===== src/rtl/rvfpm_pkg.sv =====
// Shared definitions for the rvfpm offload path.
// Holds the RISC-V opcode constants the XIF classifier recognises, the
// single-precision format/width encodings, and the issue-queue entry record.
package rvfpm_pkg;

  localparam logic [6:0] OPC_OP_FP    = 7'b1010011;
  localparam logic [6:0] OPC_LOAD_FP  = 7'b0000111;
  localparam logic [6:0] OPC_STORE_FP = 7'b0100111;
  localparam logic [6:0] OPC_FMADD    = 7'b1000011;
  localparam logic [6:0] OPC_FMSUB    = 7'b1000111;
  localparam logic [6:0] OPC_FNMSUB   = 7'b1001011;
  localparam logic [6:0] OPC_FNMADD   = 7'b1001111;

  localparam logic [1:0] FMT_S    = 2'b00;
  localparam logic [2:0] W_FUNCT3 = 3'b010;

  // Widest XIF id an entry can hold; narrower ids are zero-extended on store.
  localparam int XIF_ID_MAX = 16;

  typedef struct packed {
    logic [31:0]           instr;
    logic [XIF_ID_MAX-1:0] id;
    logic [31:0]           rs0;
    logic                  committed;
    logic                  killed;
  } issue_entry_t;

endpackage


===== src/rtl/rvfpm_xif_decode.sv =====
// Combinational classifier: decides whether an instruction word is a
// single-precision FP instruction the rvfpm core executes.
// Ports:
//   instr  - 32-bit instruction word
//   accept - 1 when the word is OP-FP/FMA with fmt=S, or FLW/FSW
module rvfpm_xif_decode
  import rvfpm_pkg::*;
(
  input  logic [31:0] instr,
  output logic        accept
);

  logic [6:0] opcode;
  logic [1:0] fmt;
  logic [2:0] funct3;
  logic       unused_bits;

  assign opcode = instr[6:0];
  assign fmt    = instr[26:25];
  assign funct3 = instr[14:12];

  // Fields not involved in classification.
  assign unused_bits = ^{instr[31:27], instr[24:15], instr[11:7]};

  always_comb begin
    accept = 1'b0;
    case (opcode)
      OPC_OP_FP, OPC_FMADD, OPC_FMSUB, OPC_FNMSUB, OPC_FNMADD:
        accept = (fmt == FMT_S);
      OPC_LOAD_FP, OPC_STORE_FP:
        accept = (funct3 == W_FUNCT3);
      default:
        accept = 1'b0;
    endcase
  end

endmodule


===== src/rtl/rvfpm_xif_issue_queue.sv =====
// In-order issue queue between the CORE-V-XIF issue/commit interface and the
// rvfpm FPU. Accepted FP instructions are buffered with id and rs0; each entry
// is resolved by a commit or kill and committed entries leave in order.
// Ports:
//   ck, rst          - clock, synchronous active-low reset
//   issue_*          - XIF issue request; issue_accept is combinational
//   commit_*         - XIF commit/kill event, matched by id (oldest first)
//   fpu_valid/ready  - handshake toward the FPU, head contents on fpu_*
//   count            - number of occupied entries
module rvfpm_xif_issue_queue
  import rvfpm_pkg::*;
#(
  parameter int X_ID_WIDTH = 4,
  parameter int DEPTH      = 4
) (
  input  logic                         ck,
  input  logic                         rst,
  input  logic                         issue_valid,
  output logic                         issue_ready,
  input  logic [31:0]                  issue_instr,
  input  logic [X_ID_WIDTH-1:0]        issue_id,
  input  logic [31:0]                  issue_rs0,
  output logic                         issue_accept,
  input  logic                         commit_valid,
  input  logic [X_ID_WIDTH-1:0]        commit_id,
  input  logic                         commit_kill,
  output logic                         fpu_valid,
  input  logic                         fpu_ready,
  output logic [31:0]                  fpu_instr,
  output logic [X_ID_WIDTH-1:0]        fpu_id,
  output logic [31:0]                  fpu_rs0,
  output logic [$clog2(DEPTH+1)-1:0]   count
);

  localparam int PTR_W = $clog2(DEPTH);
  localparam int CNT_W = $clog2(DEPTH+1);

  issue_entry_t           mem_reg [DEPTH];
  logic [DEPTH-1:0]       valid_reg;
  logic [PTR_W-1:0]       head_reg;
  logic [PTR_W-1:0]       tail_reg;
  logic [CNT_W-1:0]       count_reg;

  issue_entry_t           head_entry;
  logic                   head_valid;
  logic                   push;
  logic                   pop;
  logic [XIF_ID_MAX-1:0]  commit_id_ext;
  logic [DEPTH-1:0]       match;
  logic                   hit;
  logic [PTR_W-1:0]       hit_idx;
  logic [PTR_W-1:0]       scan_idx;
  logic                   commit_hit;
  logic                   bypass;

  rvfpm_xif_decode u_decode (
    .instr  (issue_instr),
    .accept (issue_accept)
  );

  assign head_entry  = mem_reg[head_reg];
  assign head_valid  = valid_reg[head_reg];
  assign fpu_valid   = head_valid & head_entry.committed & ~head_entry.killed;
  assign fpu_instr   = head_entry.instr;
  assign fpu_id      = head_entry.id[X_ID_WIDTH-1:0];
  assign fpu_rs0     = head_entry.rs0;
  assign count       = count_reg;

  assign issue_ready = (count_reg != CNT_W'(DEPTH));
  assign push        = issue_valid & issue_ready & issue_accept;
  // Killed heads drain without a handshake; committed heads wait for the FPU.
  assign pop         = head_valid & (head_entry.killed | (fpu_valid & fpu_ready));

  assign commit_id_ext = XIF_ID_MAX'(commit_id);

  // An entry is a commit candidate while it is live and still unresolved.
  generate
    for (genvar gi = 0; gi < DEPTH; gi++) begin : g_match
      assign match[gi] = valid_reg[gi] & ~mem_reg[gi].committed &
                         ~mem_reg[gi].killed & (mem_reg[gi].id == commit_id_ext);
    end
  endgenerate

  // Scan from the head so that a reused id resolves the oldest instance.
  always_comb begin
    hit      = 1'b0;
    hit_idx  = '0;
    scan_idx = '0;
    for (int k = 0; k < DEPTH; k++) begin
      scan_idx = head_reg + PTR_W'(k);
      if (!hit && match[scan_idx]) begin
        hit     = 1'b1;
        hit_idx = scan_idx;
      end
    end
  end

  assign commit_hit = commit_valid & hit;
  // Commit arriving together with its own issue resolves the new entry.
  assign bypass     = commit_valid & ~hit & push & (commit_id == issue_id);

  always_ff @(posedge ck) begin
    if (!rst) begin
      for (int k = 0; k < DEPTH; k++) begin
        mem_reg[k] <= '0;
      end
      valid_reg <= '0;
      head_reg  <= '0;
      tail_reg  <= '0;
      count_reg <= '0;
    end else begin
      // The matched slot is live, so it can never be the tail slot being
      // written, and the popped head is already resolved, so it never matches.
      if (commit_hit) begin
        if (commit_kill) begin
          mem_reg[hit_idx].killed <= 1'b1;
        end else begin
          mem_reg[hit_idx].committed <= 1'b1;
        end
      end
      if (push) begin
        mem_reg[tail_reg] <= '{instr:     issue_instr,
                               id:        XIF_ID_MAX'(issue_id),
                               rs0:       issue_rs0,
                               committed: bypass & ~commit_kill,
                               killed:    bypass & commit_kill};
        valid_reg[tail_reg] <= 1'b1;
        tail_reg <= tail_reg + PTR_W'(1);
      end
      if (pop) begin
        valid_reg[head_reg] <= 1'b0;
        head_reg <= head_reg + PTR_W'(1);
      end
      case ({push, pop})
        2'b10:   count_reg <= count_reg + CNT_W'(1);
        2'b01:   count_reg <= count_reg - CNT_W'(1);
        default: count_reg <= count_reg;
      endcase
    end
  end

endmodule


===== config.mk =====
export PLATFORM = asap7
export DESIGN_NAME = rvfpm_xif_issue_queue
export DESIGN_NICKNAME = d
export VERILOG_FILES = /design/src/rtl/rvfpm_pkg.sv /design/src/rtl/rvfpm_xif_decode.sv /design/src/rtl/rvfpm_xif_issue_queue.sv
export SDC_FILE = /design/constraint.sdc
export NUM_CORES = 1
export LEC_CHECK = 0
export ABC_AREA = 1
export BUFFER_PORTS_ARGS = -buffer_cell BUFx2_ASAP7_75t_R
export CAP_MARGIN = 0
export CORE_ASPECT_RATIO = 0.5
export CORE_MARGIN = 1
export CORE_UTILIZATION = 45
export CORNER = BC
export DETAILED_ROUTE_END_ITERATION = 7
export GPL_TIMING_DRIVEN = 0
export PLACE_DENSITY = 0.73
export SLEW_MARGIN = 20
export SYNTH_ARGS = -nofsm -noshare
export SYNTH_HDL_FRONTEND = slang
export SYNTH_SLANG_ARGS = --single-unit

===== constraint.sdc =====
# times in ps, capacitances in fF
create_clock -name ck -period 674 [get_ports ck]
set_input_delay 0 -clock ck [delete_from_list [all_inputs] [get_ports ck]]
set_output_delay 0 -clock ck [all_outputs]
set_load 1 [all_outputs]

======== Yosys cells after proc, flatten, opt, wreduce, memory -nomap -nowiden ========
Memory sizes are Yosys's and may differ from the RTL's. A register that Yosys moved wholly into a read port is not among the register bits.
Index checks and enable logic that the tools add are counted.
W data, S select, Z words.
cells by class
  add/subtract/negate cells ............... 6
  order comparisons ....................... 7
  reduce and logical (&&, ||, !) cells .... 14
  bitwise gates (word level) .............. 39
  equal/unequal tests ..................... 16
  multiplexer cells ....................... 47
operators by type and width
  operator               number
  $mux W70               2
  $reduce_or A70 Y1      2
  $eq A16 B4 Y1          4
  $eq A7 B7 Y1 const B   5
  $and A1 B1 Y1          24
  $mux W1                24
  $mux W2                8
  $lt A2 B3 Y1 const B   5
  $mux W4                3
  $not A1 Y1             11
  $bmux W1 S2            5
  $eq A7 B3 Y1 const B   1
  $eq A7 B6 Y1 const B   1
  $pmux W3 S2            1
  $logic_and A1 B1 Y1    5
  $reduce_or A5 Y1       1
  $add A2 B1 Y2 const B  2
  $add A2 B2 Y2 const B  2
  $and A4 B4 Y4          1
  $demux W1 S2           2
  $eq A4 B4 Y1           1
  $ge A2 B1 Y1 const B   2
  $not A4 Y4             1
  $or A4 B4 Y4           1
  other kinds (13)       15
word-level totals
  memories ................................ 1
  bits in registers ....................... 11
  output and inout bits ................... 74
  input bits .............................. 78
  bits in writable memories ............... 280
  logic and storage cells ................. 134
memory list
  memory   depth  bits a word  rd ports  clocked after Yosys merged registers in  wr ports  line                         source
  mem_reg  4      70           5         1                                        4         rvfpm_xif_issue_queue.sv:38  issue_entry_t mem_reg [DEPTH];

======== Longest topological paths before layout ========
Gate-level depths: netlist of run 1.
An unclocked memory read counts as a cell.
  depth in word-level cells ............... 23
  depth in mapped cells ................... 17
  gate-level depth less buffers ........... 16

======== Modules after synthesis ========
A second synthesis of run 1 with hierarchy kept.
unflattened totals
  cells, all modules ...................... 1,567
  area, all modules ....................... 199.396 µm²
modules (own cells, without submodules)
  module                 sequential area each (µm²)  area each (µm²)  cells each  times used
  rvfpm_xif_issue_queue  85.439                      197.719          1,552       1
  rvfpm_xif_decode       0.000                       1.677            15          1

======== Worst setup path after synthesis of run 1 ========
OpenSTA, ideal clock, no wires.
  path type ............................... register to register
  start ................................... register head_reg[1]
  end ..................................... memory mem_reg[2][0] (netlist bit)
  library setup time ...................... 15.3 ps
  arrival time ............................ 269.4 ps
  stages on the path, launching flop included .. 14
  setup slack ............................. 389.3 ps
  data required time ...................... 658.7 ps
  period minus slack after synthesis ...... 284.7 ps
  path buffers ............................ 0
  path through ............................ DFFHQNx1 INVx1 NAND2x1 AND2x2 INVx1 AOI21x1 OAI21x1 OAI21x1 NOR2x2 NAND3x2 NOR2x2 AOI21x1 NAND2x1 NAND2x1
RTL lines
  element                   line                          source
  start: declaration        rvfpm_xif_issue_queue.sv:40   logic [PTR_W-1:0] head_reg;
  start signal: assignment  rvfpm_xif_issue_queue.sv:132  head_reg <= head_reg + PTR_W'(1);
  end: declaration          rvfpm_xif_issue_queue.sv:38

==> impl_results.md, run 1 <==
- Worst-case vdd ir drop: 2.08 mV
- Routed via count divided by cell count: 6.94
- Remaining Overflow, GRT: 0
- Number of port buffers: 147
- Max reg flops: 276
- Unrepaired setup endpoints after global routing: false
- Routed WL: 4680 µm
- Fin Hold WS: -0.0411 ps
- Most common cell in the synthesized netlist: INVx1_ASAP7_75t_R
- Highest clock rate: 3180 MHz
- Share of final-layout standard cells stronger than drive strength 1: 0.351
- Number of nets in the layout: 2177
- Clock tree buffer depth: 3
- Synthesized area: 197 µm²
- Status: finished with violations
- Number of DRC markers after the initial detailed-route iteration: 334
- Die span in y: 16.8 µm
- Chip Width: 31.6 µm
- Critical path arrival: 371 ps
- Count of different cell masters after synthesis: 33
- First-pass GRT wire length: 7290 µm
- Mapped Nets: 1631
- Cell seen most often among critical-path stages: NAND2x1_ASAP7_75t_R
- Largest net degree at the start of global routing: 27
- Filler cells: 2163
- Setup TNS: 0 ps
- Setup CP Type: reg2reg
- Top_reg_cell synth: DFFHQNx1_ASAP7_75t_R
- Synth area leader: DFFHQNx1_ASAP7_75t_R
- Count of final hold-check violations: 1
- Cells taking the most area after synthesis: DFFHQNx1_ASAP7_75t_R 43%, AO22x1_ASAP7_75t_R 18%, AO21x1_ASAP7_75t_R 13%, INVx1_ASAP7_75t_R 7.0%, NAND2x1_ASAP7_75t_R 4.7%
- Reg area: 84.3 µm²
- First-pass detailed-route iteration total: 4
- Antenna diode instance count: 0
- Placed instance count: 1836
- Area taken by multi-input logic gates: 90.0 µm²
- Die area: 530 µm²
- Number of warnings printed during yosys synthesis: 1
- Clock Sink Count: 289
- Sequential cell fraction of total power: 0.542
- Finished layout cell area: 245 µm²
- Crit start category: flip-flop
- Core outline area: 431 µm²
- Slowest Stage Delay on Critical Path: 46 ps
- Min-Delay Path Class: in2reg
- Area grow syn2layout: 24.5%
- Number of setup buffers added after CTS: 0
- Flip-flop and latch count after synthesis: 289
- Switching share of power: 0.219
- Final Setup Violations: 0
- Number of global-route vias before repair: 14900
- Switching power: 0.262 mW
- Post-synthesis async set-or-reset flop share: 0
- Number of instances in the synthesized netlist: 1553
- Critical Path RT: 731 ps
- Ordered list of cells on the worst path: INVx1 -> NAND2x1 -> AND2x2 -> INVx1 -> AOI21x1 -> OAI21x1 -> OAI21x1 -> INVx2 -> NAND2x1 -> NAND2x1 -> INVx1 -> NOR3x1 -> AOI21x1 -> BUFx2 -> NAND2x1
- Clock network fraction of total power: 0.377
- Max Cap Violations: 0
- CTS clk-pin slew, worst paths: 15 ps
- Via count: 15600
- Gate power share: 0.081
- Power per cell area: 4890 nW/µm²
- Count of unresolved DRC violations after routing: 0
- Hold buffer count at CTS: 373
- Count of standard-cell rows: 54
- Final Max Slew Viols: 0
- CTS Buf Count: 15
- Ports placed on the boundary: 152
- Clock tree from TritonCTS: built
- Final instance count without filler cells: 2241
- Violations in the final reports: negative hold slack
- Slowest cell on crit path: DFFHQNx1_ASAP7_75t_R
- Leakage power summed over all cells: 154 nW
- Clock root buffer: BUFx8_ASAP7_75t_R
- Post-Place Cell Area: 211 µm²
- Worst slew margin relative to its limit: 0.805
- Routability cong.: 0.563
- Initial Utilization: 0.457
- Share of synthesized area occupied by flip-flops and latches: 0.428
- Transition time at the pin with the least slew margin: 62.5 ps
- Routed wire length per instance: 2.09 µm
- Global router's overall resource usage: 0.105
- Cell Int Power: 0.936 mW
- Kind of end point of the critical path: flip-flop
- Post-layout total power: 1.20 mW
- Post-route antenna net violation count: 0
- Portion of synthesized cell area occupied by the leading cell type: 0.428
- Shortest clock period the worst path allows after layout: 314 ps
- Total number of H-tree levels: 1
- Most common library cells after synthesis: 316 x INVx1_ASAP7_75t_R, 289 x DFFHQNx1_ASAP7_75t_R, 282 x AO21x1_ASAP7_75t_R, 264 x AO22x1_ASAP7_75t_R
- Post-route clock skew: 6.34 ps
- Per-instance average area after synthesis: 0.127 µm²
- Gates resized, CTS repair: 0
- Share of the clock period used by the worst path: 0.466
- Crit Path Max Fanout: 7
- Total half-perimeter wirelength after legalization and detailed placement: 3120 µm
- Clock Latency Late Sink: 64 ps
[path summary, 6_finish.rpt]
path	cells after the start	to	slack [ps]	startpoint
max	15	mem_reg[2][1]	360	head_reg[1]
min	7	mem_reg[0][1]	-0.04	commit_kill
max reg2reg	15	mem_reg[2][1]	360	head_reg[1]
min reg2reg	2	mem_reg[3][16]	44	mem_reg[3][16]
[layer usage]
layer	wire, µm	part of all wire	GRT usage
M7	0	0	0
M6	0	0	0
M5	172	0.037	0.0243
M4	379	0.081	0.0168
M3	2320	0.49	0.227
M2	1810	0.39	0.241
[worst max-delay path, delay by kind of cell, from the launching register on]
kind                   cells  cell delay [ps]
AO/OA/AOI/OAI              4               60
flip-flops                 1               46
buffers and inverters      5              100
AND/OR/NAND/NOR            6               98
[layout make-up]
class | instances | area share
multi-input combinational | 833 | 0.368
sequential | 289 | 0.344
timing repair buffer | 529 | 0.157
inverter | 321 | 0.0577
buffer | 110 | 0.0339
clock buffer | 23 | 0.0232
tap | 136 | 0.0162
[through the flow]
stage                     worst slack [ps]   util
final                                  360  0.569
after detailed placement               368  0.491
after global placement                 370  0.491
after floorplan                        389      -
after CTS                              370  0.567
after global routing                   346  0.569
[kinds of logic after synthesis]
family / synth area share
DFF: 0.428
and+or+nand+nor: 0.0999
AOI/OAI and AO/OA: 0.340
xor gates and xnor gates: 0.0180
buffers and inverters: 0.114
[power groups by stage]
stage          registers (mW)  logic [mW]  clock network (mW)
3_3_place_gp            0.672      0.0556                   0
4_1_cts                 0.650      0.0943               0.452
2_1_floorplan           0.672      0.0320                   0
3_5_place_dp            0.672      0.0558                   0
5_1_grt                 0.648       0.100               0.468
6_report                0.649      0.0968               0.452
[cells in the final DEF, fill, tap and decap left out, drive strengths merged, types with 2 or more instances in the layout]
master	instances
OAI21	16
XOR2	8
BUF	662
OR4	2
AO21	282
AND2	20
DFFHQN	289
AO22	264
AO31	2
NOR3	9
INV	321
OA21	17
AOI21	23
XNOR2	14
NAND2	107
NOR2	43
NAND3	8
AND3	10
(Power assumes the default switching activity.)
==> inputs of run 2 (changes only) <==
- PLACE_DENSITY: 0.73 -> 0.76
- clock period: 674 -> 270 ps (I/O delays scaled with it)
==> run 2 against run 1 <==
Effect of this change:
- the run ends with negative hold slack, negative setup slack unresolved
- total power increased to 2.5 times the previous value
- hold slack got worse by 0.25 ps
- sequential power increased by 150%
- core utilization increased by 0.42 points
- fmax increased by 15%
- clock-buffer cell count decreased by 1
- clock skew decreased by 0.28 ps
- cell area increased by 0.74%
- die area unchanged
- via count increased by 0.72%
- clock power increased to 2.6 times the previous value
- sequential share of layout area decreased by 0.25 points
- largest cell class unchanged
==> impl_results.md, run 2 (same netlist as run 1, synthesis figures left out) <==
- Share of the clock period used by the worst path: 1.01 (was 0.466)
- Number of port buffers: 147 (unchanged)
- Total half-perimeter wirelength after legalization and detailed placement: 3110 µm (was 3120 µm)
- Chip Width: 31.6 µm (unchanged)
- Final Max Slew Viols: 0 (unchanged)
- Count of unresolved DRC violations after routing: 0 (unchanged)
- CTS Buf Count: 15 (unchanged)
- Clock Sink Count: 289 (unchanged)
- Final Setup Violations: 6 (was 0)
- Largest net degree at the start of global routing: 28 (was 27)
- Ports placed on the boundary: 152 (unchanged)
- Routability cong.: 0.560 (was 0.563)
- Setup TNS: -8.75 ps (was 0 ps)
- Violations in the final reports: negative hold slack, negative setup slack (was negative hold slack)
- Post-route clock skew: 6.07 ps (was 6.34 ps)
- Max reg flops: 276 (unchanged)
- Area grow syn2layout: 25.4% (was 24.5%)
- Routed wire length per instance: 2.15 µm (was 2.09 µm)
- Least setup slack across all paths after layout: -3.02 ps (was 360 ps)
- Worst slew margin relative to its limit: 0.859 (was 0.805)
- Pre-CTS setup slack: -20.1 ps (was 368 ps)
- Shortest clock period the worst path allows after layout: 273 ps (was 314 ps)
- Transition time at the pin with the least slew margin: 45.0 ps (was 62.5 ps)
- Critical path arrival: 326 ps (was 371 ps)
- Worst setup slack for register-to-register paths: -3 ps (was 360 ps)
- Highest clock rate: 3660 MHz (was 3180 MHz)
- Post-layout total power: 3.03 mW (was 1.20 mW)
- Initial Utilization: 0.457 (unchanged)
- Crit start category: flip-flop (unchanged)
- Worst-case vdd ir drop: 5.53 mV (was 2.08 mV)
- Clock tree from TritonCTS: built (unchanged)
- Share of final-layout standard cells stronger than drive strength 1: 0.358 (was 0.351)
- Crit Path Max Fanout: 4 (was 7)
- Fin Hold WS: -0.289 ps (was -0.0411 ps)
- Kind of end point of the critical path: flip-flop (unchanged)
- Count of final hold-check violations: 1 (unchanged)
- Number of DRC markers after the initial detailed-route iteration: 208 (was 334)
- Core outline area: 431 µm² (unchanged)
- First-pass detailed-route iteration total: 4 (unchanged)
- First-pass GRT wire length: 7390 µm (was 7290 µm)
- Final instance count without filler cells: 2240 (was 2241)
- Status: finished with violations (unchanged)
- Setup CP Type: reg2reg (unchanged)
- Critical Path RT: 323 ps (was 731 ps)
- Total number of H-tree levels: 1 (unchanged)
- Antenna diode instance count: 0 (unchanged)
- Unrepaired setup endpoints after global routing: true (was false)
- Post-route antenna net violation count: 0 (unchanged)
- Global router's overall resource usage: 0.107 (was 0.105)
- Remaining Overflow, GRT: 0 (unchanged)
- Commonest non-fill, non-tap cell in the layout: BUFx2_ASAP7_75t_R (unchanged)
- Clock Latency Late Sink: 65 ps (was 64 ps)
- Power per cell area: 12300 nW/µm² (was 4890 nW/µm²)
- Routed WL: 4810 µm (was 4680 µm)
- Via count: 15700 (was 15600)
- Placed instance count: 1836 (unchanged)
- Count of standard-cell rows: 54 (unchanged)
- Die span in y: 16.8 µm (unchanged)
- Clock root buffer: BUFx8_ASAP7_75t_R (unchanged)
- Leakage power summed over all cells: 159 nW (was 154 nW)
- Number of nets in the layout: 2175 (was 2177)
- Die area: 530 µm² (unchanged)
- Max Cap Violations: 0 (unchanged)
- Routed via count divided by cell count: 7.00 (was 6.94)
- Min-Delay Path Class: in2reg (unchanged)
- Filler cells: 2111 (was 2163)
- Commonest cells after routing, fill and taps aside: 595 x BUFx2_ASAP7_75t_R, 309 x INVx1_ASAP7_75t_R, 288 x DFFHQNx1_ASAP7_75t_R (was 639 x BUFx2_ASAP7_75t_R, 316 x INVx1_ASAP7_75t_R, 289 x DFFHQNx1_ASAP7_75t_R)
- CTS clk-pin slew, worst paths: 21 ps (was 15 ps)
- Clock tree buffer depth: 3 (unchanged)
- Number of global-route vias before repair: 15000 (was 14900)
-- run 2: per-stage QoR --
step,area [µm²],hold WS [ps],utilization
2_1_floorplan,197,4.38,-
3_3_place_gp,212,19.3,0.491
3_5_place_dp,212,19.5,0.491
4_1_cts,245,0.269,0.570
5_1_grt,247,0.742,0.573
6_report,247,-0.289,0.573
-- run 2: worst max-delay path: stages (launching register included) --
cell                  delay [ps]
DFFHQNx1_ASAP7_75t_R          47
XNOR2x1_ASAP7_75t_R           22
NOR3x1_ASAP7_75t_R            15
AOI21x1_ASAP7_75t_R           16
NOR2x2_ASAP7_75t_R            15
NOR2x2_ASAP7_75t_R            10
OAI21x1_ASAP7_75t_R           15
OAI21x1_ASAP7_75t_R           21
NOR2x2_ASAP7_75t_R            21
NAND3x2_ASAP7_75t_R           22
BUFx6f_ASAP7_75t_R            17
NOR2x2_ASAP7_75t_R             8
AOI21x1_ASAP7_75t_R           12
NAND2x1_ASAP7_75t_R            8
NAND2x1_ASAP7_75t_R            8
-- run 2: what timing repair did --
action / 4_1_cts / 5_1_grt
endpoints found under the setup margin: 21 / 116
pin swaps: 8 / 14
hold buffers: 353 / 0
hold endpoints to repair: 287 / 0
setup buffers: 17 / 12
resized for setup: 11 / 18
-- run 2: path summary, 6_finish.rpt --
| path | endpoint | cells past startpoint | start |
|---|---|---|---|
| setup / recovery | mem_reg[2][0] | 14 | mem_reg[2][36] |
| hold / removal | mem_reg[2][26] | 6 | issue_rs0[24] |
| setup reg to reg | mem_reg[2][0] | 14 | mem_reg[2][36] |
| hold reg to reg | mem_reg[3][16] | 2 | mem_reg[3][16] |
-- run 2: metal layers --
layer  up-vias  track usage  wire (µm)
M1        6233            -          -
M2        8351        0.243       1800
M3         904        0.235       2430
M4         181       0.0154        407
M5           2       0.0226        169
M6           0            0          0
M7           -            0          0
-- run 2: power breakdown --
| group | switching [mW] | internal [mW] | leakage [nW] |
|---|---|---|---|
| logic | 0.108 | 0.137 | 105 |
| clock network | 0.558 | 0.603 | 5.83 |
| registers | 0.00311 | 1.62 | 47.7 |
| total | 0.669 | 2.36 | 159 |
-- run 2: final cells by class --
| cell class | count | area [µm²] | area share |
|---|---|---|---|
| Multi-Input combinational cell | 833 | 90.5 | 0.367 |
| Sequential cell | 289 | 84.3 | 0.342 |
| Timing Repair Buffer | 529 | 39.3 | 0.159 |
| Inverter | 321 | 14.3 | 0.0579 |
| Buffer | 108 | 8.44 | 0.0342 |
| Clock buffer | 22 | 5.77 | 0.0234 |
| Tap cell | 136 | 3.97 | 0.0161 |
| Clock inverter | 2 | 0.190 | 0.000768 |
